[config.mk]
export PLATFORM = ihp-sg13g2
export DESIGN_NAME = multi_channel_p2s
export DESIGN_NICKNAME = d
export VERILOG_FILES = /design/src/rtl/multi_channel_p2s.sv
export SDC_FILE = /design/constraint.sdc
export NUM_CORES = 1
export LEC_CHECK = 0
export BUFFER_PORTS_ARGS = -buffer_cell sg13g2_buf_2
export CORE_AREA = 25 25 212 215
export CTS_CLUSTER_SIZE = 6
export DETAILED_ROUTE_END_ITERATION = 6
export DIE_AREA = 0 0 237 240
export GPL_TIMING_DRIVEN = 0
export SLEW_MARGIN = 20
export SYNTH_ARGS = -nofsm -noshare
export SYNTH_HDL_FRONTEND = slang
export SYNTH_SLANG_ARGS = --single-unit
[constraint.sdc]
create_clock -name Sclk -period 1.3 [get_ports Sclk]
set_input_delay 0.26 -clock Sclk [delete_from_list [all_inputs] [get_ports Sclk]]
set_output_delay 0.26 -clock Sclk [all_outputs]
set_load 0.005 [all_outputs]
[src/rtl/multi_channel_p2s.sv]
// Multi-channel parallel-to-serial converter.
// Each channel owns a one-word holding buffer and a shift register. When every
// channel has a word pending, all holdings move into the shift registers at once
// and the frame is shifted out in lock-step, one bit per channel per clock.
// The next word set may be collected while a frame is still shifting; if it is
// complete by the last bit, the next frame follows with no gap cycle.
module multi_channel_p2s #(
    parameter int DATA_W    = 40,
    parameter int N_CH      = 2,
    parameter int MSB_FIRST = 0
) (
    input  logic                     Sclk,
    input  logic                     uni_reset_n,
    input  logic                     flush,
    input  logic [N_CH-1:0]          ch_finish,
    input  logic [N_CH*DATA_W-1:0]   ch_data,
    output logic                     OutReady,
    output logic [N_CH-1:0]          serial_out,
    output logic                     frame_start,
    output logic [N_CH-1:0]          pending,
    output logic [N_CH-1:0]          overrun
);

    localparam int CNT_W = (DATA_W > 2) ? $clog2(DATA_W) : 1;
    localparam logic [CNT_W-1:0] CNT_LAST = CNT_W'(DATA_W - 1);
    localparam logic [CNT_W-1:0] CNT_ONE  = CNT_W'(1);

    typedef enum logic {
        IDLE  = 1'b0,
        SHIFT = 1'b1
    } state_t;

    state_t              state_r;
    logic [CNT_W-1:0]    cnt_r;
    logic [DATA_W-1:0]   holding_r [N_CH];
    logic [DATA_W-1:0]   shift_r   [N_CH];
    logic [N_CH-1:0]     pending_r;
    logic [N_CH-1:0]     overrun_r;
    logic [N_CH-1:0]     serial_r;
    logic                out_ready_r;
    logic                frame_start_r;

    logic                all_pending_s;
    logic                last_bit_s;
    logic                xfer_s;

    // Bit presented on the line for a given shift-register content.
    function automatic logic out_bit(input logic [DATA_W-1:0] w);
        if (MSB_FIRST != 0) begin
            return w[DATA_W-1];
        end else begin
            return w[0];
        end
    endfunction

    // One shift step toward the output end, filling with zero.
    function automatic logic [DATA_W-1:0] shift_word(input logic [DATA_W-1:0] w);
        if (MSB_FIRST != 0) begin
            return {w[DATA_W-2:0], 1'b0};
        end else begin
            return {1'b0, w[DATA_W-1:1]};
        end
    endfunction

    // Transfer decision: all channels pending, and the line is idle or on its last bit.
    always_comb begin
        all_pending_s = &pending_r;
        last_bit_s    = (state_r == SHIFT) && (cnt_r == CNT_LAST);
        xfer_s        = all_pending_s && ((state_r == IDLE) || last_bit_s);
    end

    // Holding buffers: capture new words, track pending and sticky overrun per channel.
    always_ff @(posedge Sclk or negedge uni_reset_n) begin
        if (!uni_reset_n) begin
            for (int c = 0; c < N_CH; c++) begin
                holding_r[c] <= {DATA_W{1'b0}};
            end
            pending_r <= {N_CH{1'b0}};
            overrun_r <= {N_CH{1'b0}};
        end else if (flush) begin
            pending_r <= {N_CH{1'b0}};
            overrun_r <= {N_CH{1'b0}};
        end else begin
            for (int c = 0; c < N_CH; c++) begin
                if (ch_finish[c]) begin
                    // A word arriving on the transfer edge refills the buffer being emptied.
                    if (!pending_r[c] || xfer_s) begin
                        holding_r[c] <= ch_data[c*DATA_W +: DATA_W];
                        pending_r[c] <= 1'b1;
                    end else begin
                        overrun_r[c] <= 1'b1;
                    end
                end else if (xfer_s) begin
                    pending_r[c] <= 1'b0;
                end else begin
                    pending_r[c] <= pending_r[c];
                end
            end
        end
    end

    // Framing FSM: loads shift registers, counts bits and drives registered line outputs.
    always_ff @(posedge Sclk or negedge uni_reset_n) begin
        if (!uni_reset_n) begin
            state_r       <= IDLE;
            cnt_r         <= {CNT_W{1'b0}};
            out_ready_r   <= 1'b0;
            frame_start_r <= 1'b0;
            serial_r      <= {N_CH{1'b0}};
            for (int c = 0; c < N_CH; c++) begin
                shift_r[c] <= {DATA_W{1'b0}};
            end
        end else if (flush) begin
            state_r       <= IDLE;
            cnt_r         <= {CNT_W{1'b0}};
            out_ready_r   <= 1'b0;
            frame_start_r <= 1'b0;
            serial_r      <= {N_CH{1'b0}};
            for (int c = 0; c < N_CH; c++) begin
                shift_r[c] <= {DATA_W{1'b0}};
            end
        end else if (xfer_s) begin
            // Start of a frame, either from IDLE or back-to-back after the last bit.
            state_r       <= SHIFT;
            cnt_r         <= {CNT_W{1'b0}};
            out_ready_r   <= 1'b1;
            frame_start_r <= 1'b1;
            for (int c = 0; c < N_CH; c++) begin
                shift_r[c]  <= holding_r[c];
                serial_r[c] <= out_bit(holding_r[c]);
            end
        end else begin
            case (state_r)
                IDLE: begin
                    state_r       <= IDLE;
                    cnt_r         <= {CNT_W{1'b0}};
                    out_ready_r   <= 1'b0;
                    frame_start_r <= 1'b0;
                    serial_r      <= {N_CH{1'b0}};
                end
                SHIFT: begin
                    if (last_bit_s) begin
                        state_r       <= IDLE;
                        cnt_r         <= {CNT_W{1'b0}};
                        out_ready_r   <= 1'b0;
                        frame_start_r <= 1'b0;
                        serial_r      <= {N_CH{1'b0}};
                        for (int c = 0; c < N_CH; c++) begin
                            shift_r[c] <= {DATA_W{1'b0}};
                        end
                    end else begin
                        state_r       <= SHIFT;
                        cnt_r         <= cnt_r + CNT_ONE;
                        out_ready_r   <= 1'b1;
                        frame_start_r <= 1'b0;
                        for (int c = 0; c < N_CH; c++) begin
                            shift_r[c]  <= shift_word(shift_r[c]);
                            serial_r[c] <= out_bit(shift_word(shift_r[c]));
                        end
                    end
                end
                default: begin
                    state_r       <= IDLE;
                    cnt_r         <= {CNT_W{1'b0}};
                    out_ready_r   <= 1'b0;
                    frame_start_r <= 1'b0;
                    serial_r      <= {N_CH{1'b0}};
                end
            endcase
        end
    end

    assign OutReady    = out_ready_r;
    assign frame_start = frame_start_r;
    assign serial_out  = serial_r;
    assign pending     = pending_r;
    assign overrun     = overrun_r;

endmodule

[ihp-sg13g2_excerpts/config.mk]
# Excerpt of ihp-sg13g2/config.mk
# The design's config.mk overrides what is set with ?=.
export DONT_USE_CELLS += \
sg13g2_lgcp_1 \
sg13g2_sighold \
sg13g2_slgcp_1 \
sg13g2_dfrbp_2
export IO_PLACER_V ?= Metal2
export IO_PLACER_H ?= Metal3
export MIN_ROUTING_LAYER    ?= Metal2
export MAX_ROUTING_LAYER    ?= Metal5
[ihp-sg13g2_excerpts/tech.lef]
# Excerpt of ihp-sg13g2/lef/sg13g2_tech.lef
LAYER Metal2
  TYPE ROUTING ;
  DIRECTION VERTICAL ;
  PITCH 0.48 ;
  WIDTH 0.20 ;
END Metal2
LAYER Metal3
  TYPE ROUTING ;
  DIRECTION HORIZONTAL ;
  PITCH 0.42 ;
  WIDTH 0.20 ;
END Metal3
LAYER Metal4
  TYPE ROUTING ;
  DIRECTION VERTICAL ;
  PITCH 0.48 ;
  WIDTH 0.20 ;
END Metal4
LAYER Metal5
  TYPE ROUTING ;
  DIRECTION HORIZONTAL ;
  PITCH 0.42 ;
  WIDTH 0.20 ;
END Metal5
# Excerpt of ihp-sg13g2/lef/sg13g2_stdcell.lef
SITE CoreSite
  CLASS CORE ;
  SIZE 0.48 BY 3.78 ;
END CoreSite
[ihp-sg13g2_excerpts/setRC.tcl]
# Excerpt of ihp-sg13g2/setRC.tcl
# kohm/um and pF/um, for estimates until the routed wires are extracted.
set_layer_rc -layer Metal2 -resistance 2.53519E-03 -capacitance 1.69121E-04
set_layer_rc -layer Metal3 -resistance 1.54329E-03 -capacitance 1.82832E-04
set_layer_rc -layer Metal4 -resistance 6.31424E-04 -capacitance 1.66454E-04
set_layer_rc -layer Metal5 -resistance 6.84051E-04 -capacitance 8.57431E-05
set_wire_rc -signal -resistance 2.07259E-03 -capacitance 1.73072E-04
set_wire_rc -clock -resistance 2.48603E-03 -capacitance 1.44812E-04
[ihp-sg13g2_excerpts/cells.lib]
/* Parts of the Liberty data used for synthesis and timing (excerpt, values as in the source).
   Cells: for some kinds of gate, the type with the most instances after synthesis (run 1). It also
   covers part of the worst setup path after layout (run 1). Delay tables are given for some arcs of
   that path, cut to the rows and columns near its slews and loads. Where several tables fit an
   arc's edges, the slowest sets its delay; tables that set no delay on this path are left out.
   Other cells, attributes and tables are omitted. */
/* ihp-sg13g2/lib/sg13g2_stdcell_typ_1p20V_25C.lib */
library (sg13g2_stdcell_typ_1p20V_25C) {
  delay_model : table_lookup;
  capacitive_load_unit (1,pf);
  leakage_power_unit : "1pW";
  time_unit : "1ns";
  voltage_unit : "1V";
  input_threshold_pct_fall : 50;
  input_threshold_pct_rise : 50;
  nom_temperature : 25;
  nom_voltage : 1.2;
  output_threshold_pct_fall : 50;
  output_threshold_pct_rise : 50;
  slew_lower_threshold_pct_fall : 20;
  slew_lower_threshold_pct_rise : 20;
  slew_upper_threshold_pct_fall : 80;
  slew_upper_threshold_pct_rise : 80;
  operating_conditions (sg13g2_stdcell_typ_1p20V_25C) {
    process : 1;
    temperature : 25;
    voltage : 1.2;
  }
  lu_table_template (TIMING_DELAY_7x7ds1) {
    variable_1 : input_net_transition;
    variable_2 : total_output_net_capacitance;
  }
  cell (sg13g2_a21o_1) {
    area : 12.7008;
    pin (X) {
      direction : "output";
      function : "((A1*A2)+B1)";
      timing () {
        related_pin : "A1";
        timing_sense : positive_unate;
        timing_type : combinational;
        when : "!B1";
        cell_fall (TIMING_DELAY_7x7ds1) {
          index_1 ("0.0186, 0.0966, 0.174");
          index_2 ("0.001, 0.0234");
          values ( \
            "0.0920313, 0.15567", \
            "0.121914, 0.18623", \
            "0.142003, 0.208081" \
          );
        }
      }
    }
    pin (A1) {
      direction : "input";
      capacitance : 0.00271758;
    }
    pin (A2) {
      direction : "input";
      capacitance : 0.00280734;
    }
    pin (B1) {
      direction : "input";
      capacitance : 0.00263163;
    }
  }
  cell (sg13g2_and2_1) {
    area : 9.072;
    cell_leakage_power : 137.61;
    pin (X) {
      direction : "output";
      function : "(A*B)";
    }
    pin (A) {
      direction : "input";
      capacitance : 0.00254256;
    }
    pin (B) {
      direction : "input";
      capacitance : 0.00253612;
    }
  }
  cell (sg13g2_buf_8) {
    area : 23.5872;
    pin (X) {
      direction : "output";
      function : "A";
      timing () {
        related_pin : "A";
        timing_sense : positive_unate;
        timing_type : combinational;
        cell_fall (TIMING_DELAY_7x7ds1) {
          index_1 ("0.0186, 0.0966, 0.174");
          index_2 ("0.001, 0.1872");
          values ( \
            "0.0630408, 0.128584", \
            "0.100198, 0.166951", \
            "0.124937, 0.193854" \
          );
        }
      }
    }
    pin (A) {
      direction : "input";
      capacitance : 0.00856578;
    }
  }
  cell (sg13g2_dfrbpq_1) {
    area : 48.9888;
    cell_leakage_power : 510.516;
    pin (Q) {
      direction : "output";
      function : "IQ";
    }
    pin (CLK) {
      direction : "input";
      capacitance : 0.00276968;
    }
    pin (D) {
      direction : "input";
      capacitance : 0.00141962;
    }
    pin (RESET_B) {
      direction : "input";
      capacitance : 0.00508666;
    }
    ff (IQ,IQN) {
      clear : "RESET_B'";
      clocked_on : "CLK";
      next_state : "D";
    }
  }
  cell (sg13g2_dfrbpq_2) {
    area : 50.8032;
    pin (Q) {
      direction : "output";
      function : "IQ";
      timing () {
        related_pin : "CLK";
        timing_sense : non_unate;
        timing_type : rising_edge;
        cell_fall (TIMING_DELAY_7x7ds1) {
          index_1 ("0.0186, 0.0966");
          index_2 ("0.001, 0.0468");
          values ( \
            "0.166796, 0.229169", \
            "0.204373, 0.266674" \
          );
        }
      }
    }
    pin (CLK) {
      direction : "input";
      capacitance : 0.00277906;
    }
    pin (D) {
      direction : "input";
      capacitance : 0.00142328;
    }
    pin (RESET_B) {
      direction : "input";
      capacitance : 0.00513072;
    }
    ff (IQ,IQN) {
      clear : "RESET_B'";
      clocked_on : "CLK";
      next_state : "D";
    }
  }
  cell (sg13g2_inv_1) {
    area : 5.4432;
    cell_leakage_power : 63.0032;
    pin (Y) {
      direction : "output";
      function : "!(A)";
    }
    pin (A) {
      direction : "input";
      capacitance : 0.00286745;
    }
  }
  cell (sg13g2_mux2_1) {
    area : 18.144;
    cell_leakage_power : 246.339;
    pin (X) {
      direction : "output";
      function : "(!S*A0)+(S*A1)";
    }
    pin (A0) {
      direction : "input";
      capacitance : 0.00278055;
    }
    pin (A1) {
      direction : "input";
      capacitance : 0.00288461;
    }
    pin (S) {
      direction : "input";
      capacitance : 0.00505031;
    }
  }
  cell (sg13g2_o21ai_1) {
    area : 9.072;
    cell_leakage_power : 126.64;
    pin (Y) {
      direction : "output";
      function : "!((A1+A2)*B1)";
    }
    pin (A1) {
      direction : "input";
      capacitance : 0.00337155;
    }
    pin (A2) {
      direction : "input";
      capacitance : 0.0033406;
    }
    pin (B1) {
      direction : "input";
      capacitance : 0.00320963;
    }
  }
  cell (sg13g2_or4_1) {
    area : 14.5152;
    pin (X) {
      direction : "output";
      function : "(A+B+C+D)";
      timing () {
        related_pin : "C";
        timing_sense : positive_unate;
        timing_type : combinational;
        cell_fall (TIMING_DELAY_7x7ds1) {
          index_1 ("0.0186, 0.0966");
          index_2 ("0.001, 0.0234");
          values ( \
            "0.166238, 0.252877", \
            "0.191865, 0.279143" \
          );
        }
      }
    }
    pin (A) {
      direction : "input";
      capacitance : 0.00258785;
    }
    pin (B) {
      direction : "input";
      capacitance : 0.00249715;
    }
    pin (C) {
      direction : "input";
      capacitance : 0.00246439;
    }
    pin (D) {
      direction : "input";
      capacitance : 0.00238229;
    }
  }
}
* Use of the excerpt's cells after synthesis (run 1)
** Cells by type
- dfrbpq_1 :: count 172, total area 8426.1 um^2
- inv_1 :: count 87, total area 473.6 um^2
- o21ai_1 :: count 85, total area 771.1 um^2
- mux2_1 :: count 80, total area 1451.5 um^2
- and2_1 :: count 77, total area 698.5 um^2
- buf_8 :: count 2, total area 47.2 um^2
- or4_1 :: count 2, total area 29.0 um^2
- a21o_1 :: count 2, total area 25.4 um^2
- other types (17) :: count 162, total area 1878.7 um^2
- all cells :: count 669, total area 13801.1 um^2

* Cell delays on the worst setup path of the routed design (run 1)
Loads are pin plus wire capacitance. Wire resistance can move a delay away from a plain table lookup.
** Start of the path
- Kind :: flip-flop to flip-flop
- Clock arrival at the launching flip-flop :: 0.3633 ns
** Arc by arc
- dfrbpq_2 :: arc CLK->Q, transitions rise->fall, wire delay to the input 0.0000 ns, input slew 0.0284 ns, output load 0.0118 pF, cell delay 0.1861 ns
- nand2b_2 :: arc A_N->Y, transitions fall->fall, wire delay to the input 0.0001 ns, input slew 0.0314 ns, output load 0.0138 pF, cell delay 0.1196 ns
- buf_1 :: arc A->X, transitions fall->fall, wire delay to the input 0.0001 ns, input slew 0.0611 ns, output load 0.0031 pF, cell delay 0.0757 ns
- or4_1 :: arc C->X, transitions fall->fall, wire delay to the input 0.0000 ns, input slew 0.0212 ns, output load 0.0132 pF, cell delay 0.2141 ns
- a21o_1 :: arc A1->X, transitions fall->fall, wire delay to the input 0.0002 ns, input slew 0.0742 ns, output load 0.0109 pF, cell delay 0.1416 ns
- buf_8 :: arc A->X, transitions fall->fall, wire delay to the input 0.0001 ns, input slew 0.0496 ns, output load 0.0822 pF, cell delay 0.1052 ns
- buf_16 :: arc A->X, transitions fall->fall, wire delay to the input 0.0028 ns, input slew 0.0464 ns, output load 0.0280 pF, cell delay 0.0811 ns
- buf_16 :: arc A->X, transitions fall->fall, wire delay to the input 0.0006 ns, input slew 0.0220 ns, output load 0.0516 pF, cell delay 0.0734 ns
- buf_2 :: arc A->X, transitions fall->fall, wire delay to the input 0.0017 ns, input slew 0.0252 ns, output load 0.0076 pF, cell delay 0.0729 ns
- mux2_1 :: arc S->X, transitions fall->rise, wire delay to the input 0.0001 ns, input slew 0.0248 ns, output load 0.0020 pF, cell delay 0.1212 ns
** At the end point
- Arrival time :: 1.5599 ns
- Required time :: 1.5680 ns
- Setup slack :: 0.0081 ns

==> out/qor.yml, run 1 <==
synthesis:
  yosysTopAreaCell: "dfrbpq_1"
  synth_flop_cell: "dfrbpq_1"
  synth_area_per_cell_um2: 20.6
  yosysWarnings: 1
  synth_top_area_share_pct: 61.1
  syn_nets: 754
  synth.top_cells.by_area: "dfrbpq_1, mux2_1, a22oi_1, o21ai_1, and2_1"
  synth_most_common_cell: "dfrbpq_1"
  syn_inst: 669
  synth.cell_area_um2: 13800
  ys_seq_area_share_pct: 61.1
  synth_common_cells: "dfrbpq_1, inv_1, o21ai_1"
  yosysUniqueCellTypes: 25
  ys_ff_latch: 172
floorplanning:
  ioPinCount: 93
  die-area_um2: 56900
  die_width_um: 237
  coreArea_um2: 34500
  start_util_pct: 40.0
  die_h_um: 240
  tap_cells: 0
  num_rows: 49
run_status:
  violations: "max-fanout violations"
  outcome: "finished, violations left"
grt:
  grt_pass1_wl_mm: 38.7
  overflow: 0
  track_usage_pct: 5.98
  grt_max_degree: 17
  grt_pass1_vias: 5728
  antenna_found_initial: 0
routing:
  num_vias: 5339
  wl_mm: 25.3
  firstDrtPassIters: 4
  wl_per_cell_um: 27.2
  dr.first_iter.drc_count: 276
  wl_metal2_mm: 13.6
  avgViaCountPerCell: 5.75
  antenna_left: 0
  dr_wl_metal4_um: 323
  top_layer: "Metal5"
  wl_metal3_mm: 11.3
  drc_errors: 0
timing:
  worst_pin_slew_ns: 0.250
  max_freq_mhz: 774
  period_share_pct: 99.4
  slew_headroom_pct: 90.0
  final-setup-viol-count: 0
  whs_ns: 0.0535
  maxSlewViolCount: 0
  rsz0062_at_grt: "true"
  fanout_violations: 1
  worst_clock_skew_ns: 0.0233
  period_minus_slack_ns: 1.29
  fin_setup_tns_ns: 0
  finalHoldViolCount: 0
clock_network:
  numCtsBuffers: 49
  clock_path_buffers: 3
  root_buffer: "buf_8"
  numClockSinks: 172
  h-tree-depth: 5
  clock_latency_ns: 0.38
  cts_tree: "done"
  path_clk_slew_ns: 0.03
setup_path:
  endpoint_kind: "flop"
  cp_data_required_time_ns: 1.57
  critPathLaunchType: "flop"
  arrival_ns: 1.56
  cpPeakStageDelay_ns: 0.21
  cp_cell_sequence: "nand2b_2 > buf_1 > or4_1 > a21o_1 > buf_8 > buf_16 > buf_16 > buf_2 > mux2_1"
  slowest_stage: "or4_1"
  crit_type: "reg -> reg"
  cp_common_cell: "buf_16"
  worst-path-max-fanout: 8
placed_design:
  place.gp.congestion: 0.480
  io_buffers: 91
  hpwlAfterDp_mm: 18.9
  dp.cells: 833
pwr:
  p_per_area_nw_per_um2: 815
  vdd_drop_max_mv: 10.9
  p_leak_nw: 1190
run:
  maxCapViolCount: 0
final_layout:
  fill_cells: 1901
  post-route-util_pct: 51.2
  finalNonFillerCells: 928
  num_antenna_cells: 0
  final_layout_size_suffix_gt1_share_pct: 22.8
  area_delta_synth_final_pct: 27.8
  nets: 1003
hold_path:
  hold_path_class: "in -> reg"
## critical path: cells and delay by family (launching register included)
family / cells / cell delay (ns)
mux: 1 / 0.12
flops: 1 / 0.19
buf+inv: 5 / 0.41
simple gates: 2 / 0.33
compound gates: 1 / 0.14
## state kept, by name, indices dropped and copies added (netlist names)
signal       flops
overrun          2
pending          2
cnt_r            6
OutReady         1
shift_r         78
frame_start      1
holding_r       80
serial_out       2
## timing repair
item / CTS / global route
gates resized for setup: 43 / 41
setup endpoints to repair: 134 / 125
setup buffers: 6 / 12
hold buffers: 0 / 16
pin swaps: 2 / 6
endpoints found under the hold margin: 0 / 17
cloned: 0 / 0
## routing by layer
layer   track usage, %  vias to the layer above
Metal2            14.3                     2361
Metal3            9.88                       61
Metal5               0                        -
Metal1               -                     2914
Metal4           0.129                        3
## layout by cell type (no fill, tap or decap)
cell           netlist  routed
nor2_1              10      10
dfrbpq_2             0       5
nand3b_1             2       2
nor3_1               2       1
xnor2_1              2       2
nor2b_2              0       1
buf_1               18      75
buf_8                2      43
nand2b_2             0       1
nor2b_1              2       1
or4_1                2       2
a21oi_1              5       5
mux2_1              80      80
a21o_1               2       2
dfrbpq_1           172     167
buf_2               18     121
nand2_1              6       6
a22oi_1             76      76
and2_1              77      77
nand2b_1             4       3
buf_16               8      32
nand4_1              1       1
dlygate4sd3_1        0      16
nor3_2               0       1
inv_1               87      99
nand3_1              3       3
o21ai_1             85      85
buf_4                2       8
xor2_1               2       2
or3_1                1       1
## where the power goes
part / switching, mW / total (mW) / internal, mW
registers: 0.183 / 8.03 / 7.85
clock network: 1.70 / 5.38 / 3.68
logic: 0.391 / 0.964 / 0.573
## area by class of cell
class	instances	area [um^2]	area share, %
Clock buffer	49	1500	8.52
Clock inverter	12	65.3	0.370
Inverter	87	474	2.68
Multi-Input combinational cell	362	4190	23.7
Buffer	48	818	4.64
Sequential cell	172	8440	47.8
Timing Repair Buffer	198	2160	12.3
## metrics by stage
step	setup WS, ns	area [um^2]	total power, mW
floorplan	0.169	13800	8.60
finish	0.00812	17600	14.4
CTS	-0.00439	17000	14.4
global placement	-1.33	14600	8.94
detailed placement	-0.436	15200	8.97
global route	-0.0727	17600	14.9
## path summary, 6_finish.rpt
kind / to / slack, ns / cells past startpoint / from
worst max-delay path: holding_r[0] / 0.008 / 9 / cnt_r[3]
min in group asynchronous: pending[1] / 0.31 / 2 / uni_reset_n
max in group asynchronous: holding_r[69] / 0.27 / 5 / uni_reset_n
worst min-delay path: pending[0] / 0.05 / 3 / ch_finish[0]
worst max register to register: holding_r[0] / 0.008 / 9 / cnt_r[3]
worst min register to register: shift_r[35] / 0.29 / 2 / holding_r[35]
## kinds of logic (layout without fill, tap and decap cells)
logic type             Yosys count  count (layout)  share of synthesized area [%]
AND/OR/NAND/NOR                110             110                           7.19
AO/OA/AOI/OAI                  168             168                           12.1
flip-flops                     172             172                           61.1
multiplexers                    80              80                           10.5
buffers and inverters          135             394                           8.74
XOR/XNOR                         4               4                          0.421
(Power assumes the default switching activity.)
==> run 2, diff against run 1 <==
==> constraint.sdc (replaced) <==
create_clock -name Sclk -period 1.3 [get_ports Sclk]
set_input_delay 0.195 -clock Sclk [delete_from_list [all_inputs] [get_ports Sclk]]
set_output_delay 0.195 -clock Sclk [all_outputs]
set_load 0.005 [all_outputs]
==> run 2 against run 1 <==
  * The run ends with max-fanout violations, negative setup slack unresolved
  * Clock-buffer cell count did not move
  * Register-to-register slack worse by 0.02 ns
  * Sequential share of layout area fell by 2.1 points
  * Clock skew decreased by 0.0039 ns
  * Largest cell class unchanged
  * Cell area grew 4.7%
  * Highest routed layer is now Metal4
  * Clock power hardly changed
  * Maximum frequency shrank 1.6%
  * Critical path depth is the same
  * Die area is the same
  * Combinational power is 10% higher
  * Flip-flop and latch count is the same
==> out/qor.yml, run 2 (synthesized netlist as in run 1, its figures left out) <==
routing:
  avgViaCountPerCell: 5.64
  num_vias: 5526
  wl_per_cell_um: 26.4
  dr.first_iter.drc_count: 285
  dr_wl_metal4_um: 547
  wl_metal2_mm: 13.9
  wl_mm: 25.9
  drc_errors: 0
  antenna_left: 0
  firstDrtPassIters: 4
  wl_metal3_mm: 11.5
final_layout:
  num_antenna_cells: 0
  fin_area_um2: 18500
  post-route-util_pct: 53.6
  regArea_um2: 8440
  final_common_cell: "dfrbpq_1"
  final_layout_size_suffix_gt1_share_pct: 21.5
  largest_reg_flops: 80
  nets: 1055
  largest_register: "holding_r"
  reg.largest.list: "holding_r: 80 flops, shift_r: 78 flops, cnt_r: 6 flops"
  fill_cells: 1839
  multi_input_area_um2: 4190
  final_cell_mix: "dfrbpq_1, buf_2, inv_1"
  area_delta_synth_final_pct: 33.8
floorplanning:
  ioPinCount: 93
  num_rows: 49
  die_width_um: 237
  die_h_um: 240
  coreArea_um2: 34500
  tap_cells: 0
  die-area_um2: 56900
  start_util_pct: 40.0
setup_path:
  cp_data_required_time_ns: 1.56
  slowest_stage: "dfrbpq_2"
  critPathLaunch: "cnt_r[2]"
  r2r-end: "holding_r[40]"
  endpoint_kind: "flop"
  cpPeakStageDelay_ns: 0.20
  worstSetupEndpoint: "holding_r[40]"
  worst-path-max-fanout: 8
  rrSetupSlack_ns: -0.01
  cp_cell_sequence: "nand3_1 > buf_4 > buf_1 > or4_1 > a21o_1 > buf_8 > buf_16 > buf_16 > mux2_1"
  path_depth: 9
  crit_type: "reg -> reg"
  cp_common_cell: "buf_16"
  worst-path-buf-inv: 5
  reg2reg_depth: 9
  critPathLaunchType: "flop"
  r2r_start: "cnt_r[2]"
  cp_top_family: "buffers and inverters"
  arrival_ns: 1.57
timing:
  final-setup-viol-count: 1
  slew_headroom_pct: 89.8
  max_freq_mhz: 761
  rsz0062_at_grt: "true"
  finalHoldViolCount: 0
  maxSlewViolCount: 0
  period_share_pct: 101
  period_minus_slack_ns: 1.31
  worst_clock_skew_ns: 0.0195
  layout_setup_ws_ns: -0.0134
  worst_pin_slew_ns: 0.255
  fanout_violations: 1
grt:
  grt_max_degree: 17
  antenna_found_initial: 0
  overflow: 0
  track_usage_pct: 6.02
  grt_pass1_vias: 5890
  grt_pass1_wl_mm: 39.3
clock_network:
  clock_path_buffers: 3
  cts_tree: "done"
  path_clk_slew_ns: 0.03
  numCtsBuffers: 49
  h-tree-depth: 5
  root_buffer: "buf_8"
  numClockSinks: 172
  clock_latency_ns: 0.38
placed_design:
  place_area_um2: 15200
  io_buffers: 91
  hpwlAfterDp_mm: 18.9
  place.gp.congestion: 0.480
pwr:
  vdd_drop_max_mv: 10.9
  p_per_area_nw_per_um2: 784
  p_leak_nw: 1160
hold_path:
  hold_path_class: "in -> reg"
run_status:
  outcome: "finished, violations left"
  violations: "max-fanout violations, negative setup slack"
run:
  maxCapViolCount: 0
[run 2: layer usage]
metal | vias to the layer above | share of wire, % | track usage, %
Metal1 | 3022 | - | -
Metal2 | 2426 | 54 | 14.6
Metal3 | 78 | 44 | 9.82
Metal5 | - | 0 | 0
Metal4 | 0 | 2.1 | 0.129
[run 2: final cells by class]
type | count | share of cell area, %
Multi-Input combinational cell | 362 | 22.7
Inverter | 87 | 2.56
Clock inverter | 12 | 0.354
Clock buffer | 49 | 8.14
Sequential cell | 172 | 45.7
Timing Repair Buffer | 250 | 16.2
Buffer | 48 | 4.43
[run 2: worst min path at each step]
stage,cells after the start,start,slack (ns),to
3_5_place_dp,2,overrun[1],0.28,overrun[1]
4_1_cts,2,ch_data[73],0.0003,holding_r[33]
2_1_floorplan,2,shift_r[39],0.26,shift_r[39]
3_3_place_gp,2,shift_r[79],0.27,shift_r[79]
5_1_grt,2,ch_data[67],0.002,holding_r[27]
6_report,2,ch_data[67],0.02,holding_r[27]
[run 2: power by group]
part / switching, mW / internal [mW] / total (mW)
registers: 0.182 / 7.85 / 8.03
logic: 0.408 / 0.654 / 1.06
clock network: 1.70 / 3.68 / 5.38
[run 2: through the flow]
step	instances	hold WS, ns	worst slack (ns)	power (mW)	TNS [ns]
finish	980	0.0234	-0.0134	14.5	-0.0134
global placement	760	0.275	-1.26	8.94	-201.10
floorplan	669	0.262	0.169	8.60	0
global route	980	0.00204	-0.0681	15.0	-1.29
CTS	944	0.000282	-0.00439	14.5	-0.00439
detailed placement	833	0.284	-0.425	8.97	-26.04
[run 2: timing repair]
| action | CTS | global route |
|---|---|---|
| setup buffers | 6 | 13 |
| hold buffers | 44 | 23 |
| pin swaps | 2 | 6 |
| resized for setup | 43 | 40 |
| hold endpoints to repair | 44 | 23 |
| endpoints found under the setup margin | 134 | 125 |
==> run 3, diff against run 2 <==
--- a/config.mk
+++ b/config.mk
@@ -11,7 +11,10 @@
 export DETAILED_ROUTE_END_ITERATION = 6
 export DIE_AREA = 0 0 237 240
 export GPL_TIMING_DRIVEN = 0
+export REMOVE_ABC_BUFFERS = 1
+export SETUP_SLACK_MARGIN = 0.4
 export SLEW_MARGIN = 20
 export SYNTH_ARGS = -nofsm -noshare
 export SYNTH_HDL_FRONTEND = slang
 export SYNTH_SLANG_ARGS = --single-unit
+export TNS_END_PERCENT = 50
==> run 3 against run 2 <==
  * The flow finishes with violations (max-fanout violations)
  * First-iteration DRC count shrank 24%
  * Worst hold slack gained 0.00071 ns
  * Flip-flop and latch count is the same
  * Sequential power is essentially flat
  * Clock-buffer cell count is the same
  * Critical path depth grew 3
  * Worst setup slack gained 0.026 ns
  * Total power grew 0.94%
  * Register-to-register slack gained 0.03 ns
  * Maximum frequency grew 2.0%
  * Clock power grew 0.7%
  * Highest routed layer is now Metal5
==> out/qor.yml, run 3 (synthesized netlist as in run 1, its figures left out) <==
clock_network:
  clock_path_buffers: 3
  numClockSinks: 172
  clock_latency_ns: 0.38
  path_clk_slew_ns: 0.03
  h-tree-depth: 5
  numCtsBuffers: 49
  cts_tree: "done"
  root_buffer: "buf_8"
timing:
  finalHoldViolCount: 0
  slew_headroom_pct: 89.9
  final-setup-viol-count: 0
  maxSlewViolCount: 0
  fanout_violations: 1
  rsz0062_at_grt: "true"
  period_share_pct: 99.0
  whs_ns: 0.0241
  period_minus_slack_ns: 1.29
  worst_pin_slew_ns: 0.253
  max_freq_mhz: 777
  worst_clock_skew_ns: 0.0191
setup_path:
  cp_common_cell: "buf_1"
  endpoint_kind: "flop"
  arrival_ns: 1.55
  cpPeakStageDelay_ns: 0.18
  slowest_stage: "dfrbpq_2"
  crit_type: "reg -> reg"
  cp_cell_sequence: "nand3_1 > buf_2 > or4_1 > buf_1 > buf_1 > buf_1 > buf_1 > buf_1 > buf_1 > buf_2 > a21oi_1 > nor2_1"
  worst-path-max-fanout: 4
  critPathLaunchType: "flop"
  cp_data_required_time_ns: 1.57
routing:
  drc_errors: 0
  wl_metal3_mm: 12.6
  avgViaCountPerCell: 5.63
  wl_per_cell_um: 27.3
  antenna_left: 0
  wl_metal2_mm: 14.8
  dr_wl_metal4_um: 339
  firstDrtPassIters: 4
  wl_mm: 27.7
  dr.first_iter.drc_count: 216
  num_vias: 5721
floorplanning:
  die-area_um2: 56900
  die_width_um: 237
  tap_cells: 0
  die_h_um: 240
  coreArea_um2: 34500
  num_rows: 49
  ioPinCount: 93
  start_util_pct: 40.0
final_layout:
  final_layout_size_suffix_gt1_share_pct: 24.8
  fin_area_um2: 20000
  nets: 1091
  regArea_um2: 8440
  area_delta_synth_final_pct: 44.6
  fill_cells: 1657
  multi_input_area_um2: 4210
  final_cell_mix: "dfrbpq_1, buf_2, inv_1"
  num_antenna_cells: 0
  reg.largest.list: "holding_r: 80 flops, shift_r: 78 flops, cnt_r: 6 flops"
  largest_reg_flops: 80
  largest_register: "holding_r"
  final_common_cell: "dfrbpq_1"
grt:
  grtUsagemetal2_pct: 14.5
  overflow: 0
  antenna_found_initial: 0
  grt_pass1_vias: 5983
  grt_pass1_wl_mm: 40.8
  grt_max_degree: 17
  track_usage_pct: 6.20
  top_usage_layer: "Metal2"
  use_metal4_pct: 0.0151
  gr-usage-metal3_pct: 10.7
run_status:
  violations: "max-fanout violations"
  outcome: "finished, violations left"
pwr:
  p_leak_nw: 1120
  p_per_area_nw_per_um2: 732
  vdd_drop_max_mv: 6.72
run:
  maxCapViolCount: 0
placed_design:
  place.gp.congestion: 0.494
  io_buffers: 92
  place_area_um2: 14600
  hpwlAfterDp_mm: 18.6
hold_path:
  hold_path_class: "in -> reg"
## run 3: layer usage
layer / vias to the layer above / share of wire (%)
Metal4: 2 / 1.2
Metal2: 2551 / 53
Metal3: 72 / 45
Metal5: - / 0.025
Metal1: 3096 / -
## run 3: cell type report
type                    count  share of cell area, %
clock inverters            12                  0.327
repair buffers            334                   26.4
inverters                  87                   2.37
clock buffers              49                   7.53
multi-input cells         362                   21.1
flip-flops and latches    172                   42.3
## run 3: worst paths after layout
| check | startpoint | endpoint | slack (ns) | depth (start not counted) |
|---|---|---|---|---|
| max | cnt_r[2] | pending[1] | 0.01 | 12 |
| min | ch_data[26] | holding_r[66] | 0.02 | 2 |
| max reg2reg | cnt_r[2] | pending[1] | 0.01 | 12 |
| min reg2reg | holding_r[47] | shift_r[47] | 0.29 | 2 |
| max in group asynchronous | uni_reset_n | holding_r[24] | 0.43 | 7 |
| min in group asynchronous | uni_reset_n | pending[1] | 0.24 | 3 |
## run 3: timing repair
item	4_1_cts	5_1_grt
setup buffers	33	35
hold buffers	51	24
endpoints found under the hold margin	50	24
endpoints found under the setup margin	204	208
pin swaps	6	48
resized for setup	126	116
gates cloned	0	0
## run 3: stage by stage
step	util (%)	std cells	power, mW	setup slack, ns	TNS (ns)
after floorplan	-	621	8.53	-1.52	-141.43
after global placement	40.3	713	8.87	-3.01	-497.95
after detailed placement	42.4	812	8.89	-0.825	-60.24
after CTS	52.5	957	14.5	0.0381	0
after global routing	57.9	1016	15.1	-0.105	-5.72
final	57.9	1016	14.6	0.0125	0
## run 3: critical path: cells and delay by family (launching register included)
kind / cells / cell delay, ns
AOI/OAI and AO/OA: 1 / 0.07
and+or+nand+nor: 3 / 0.36
DFF: 1 / 0.18
buffers and inverters: 8 / 0.58
## run 3: report_power, final
group          switching, mW  internal, mW  total, mW
combinational          0.432         0.722       1.15
clock                   1.74          3.68       5.42
sequential             0.186          7.85       8.04
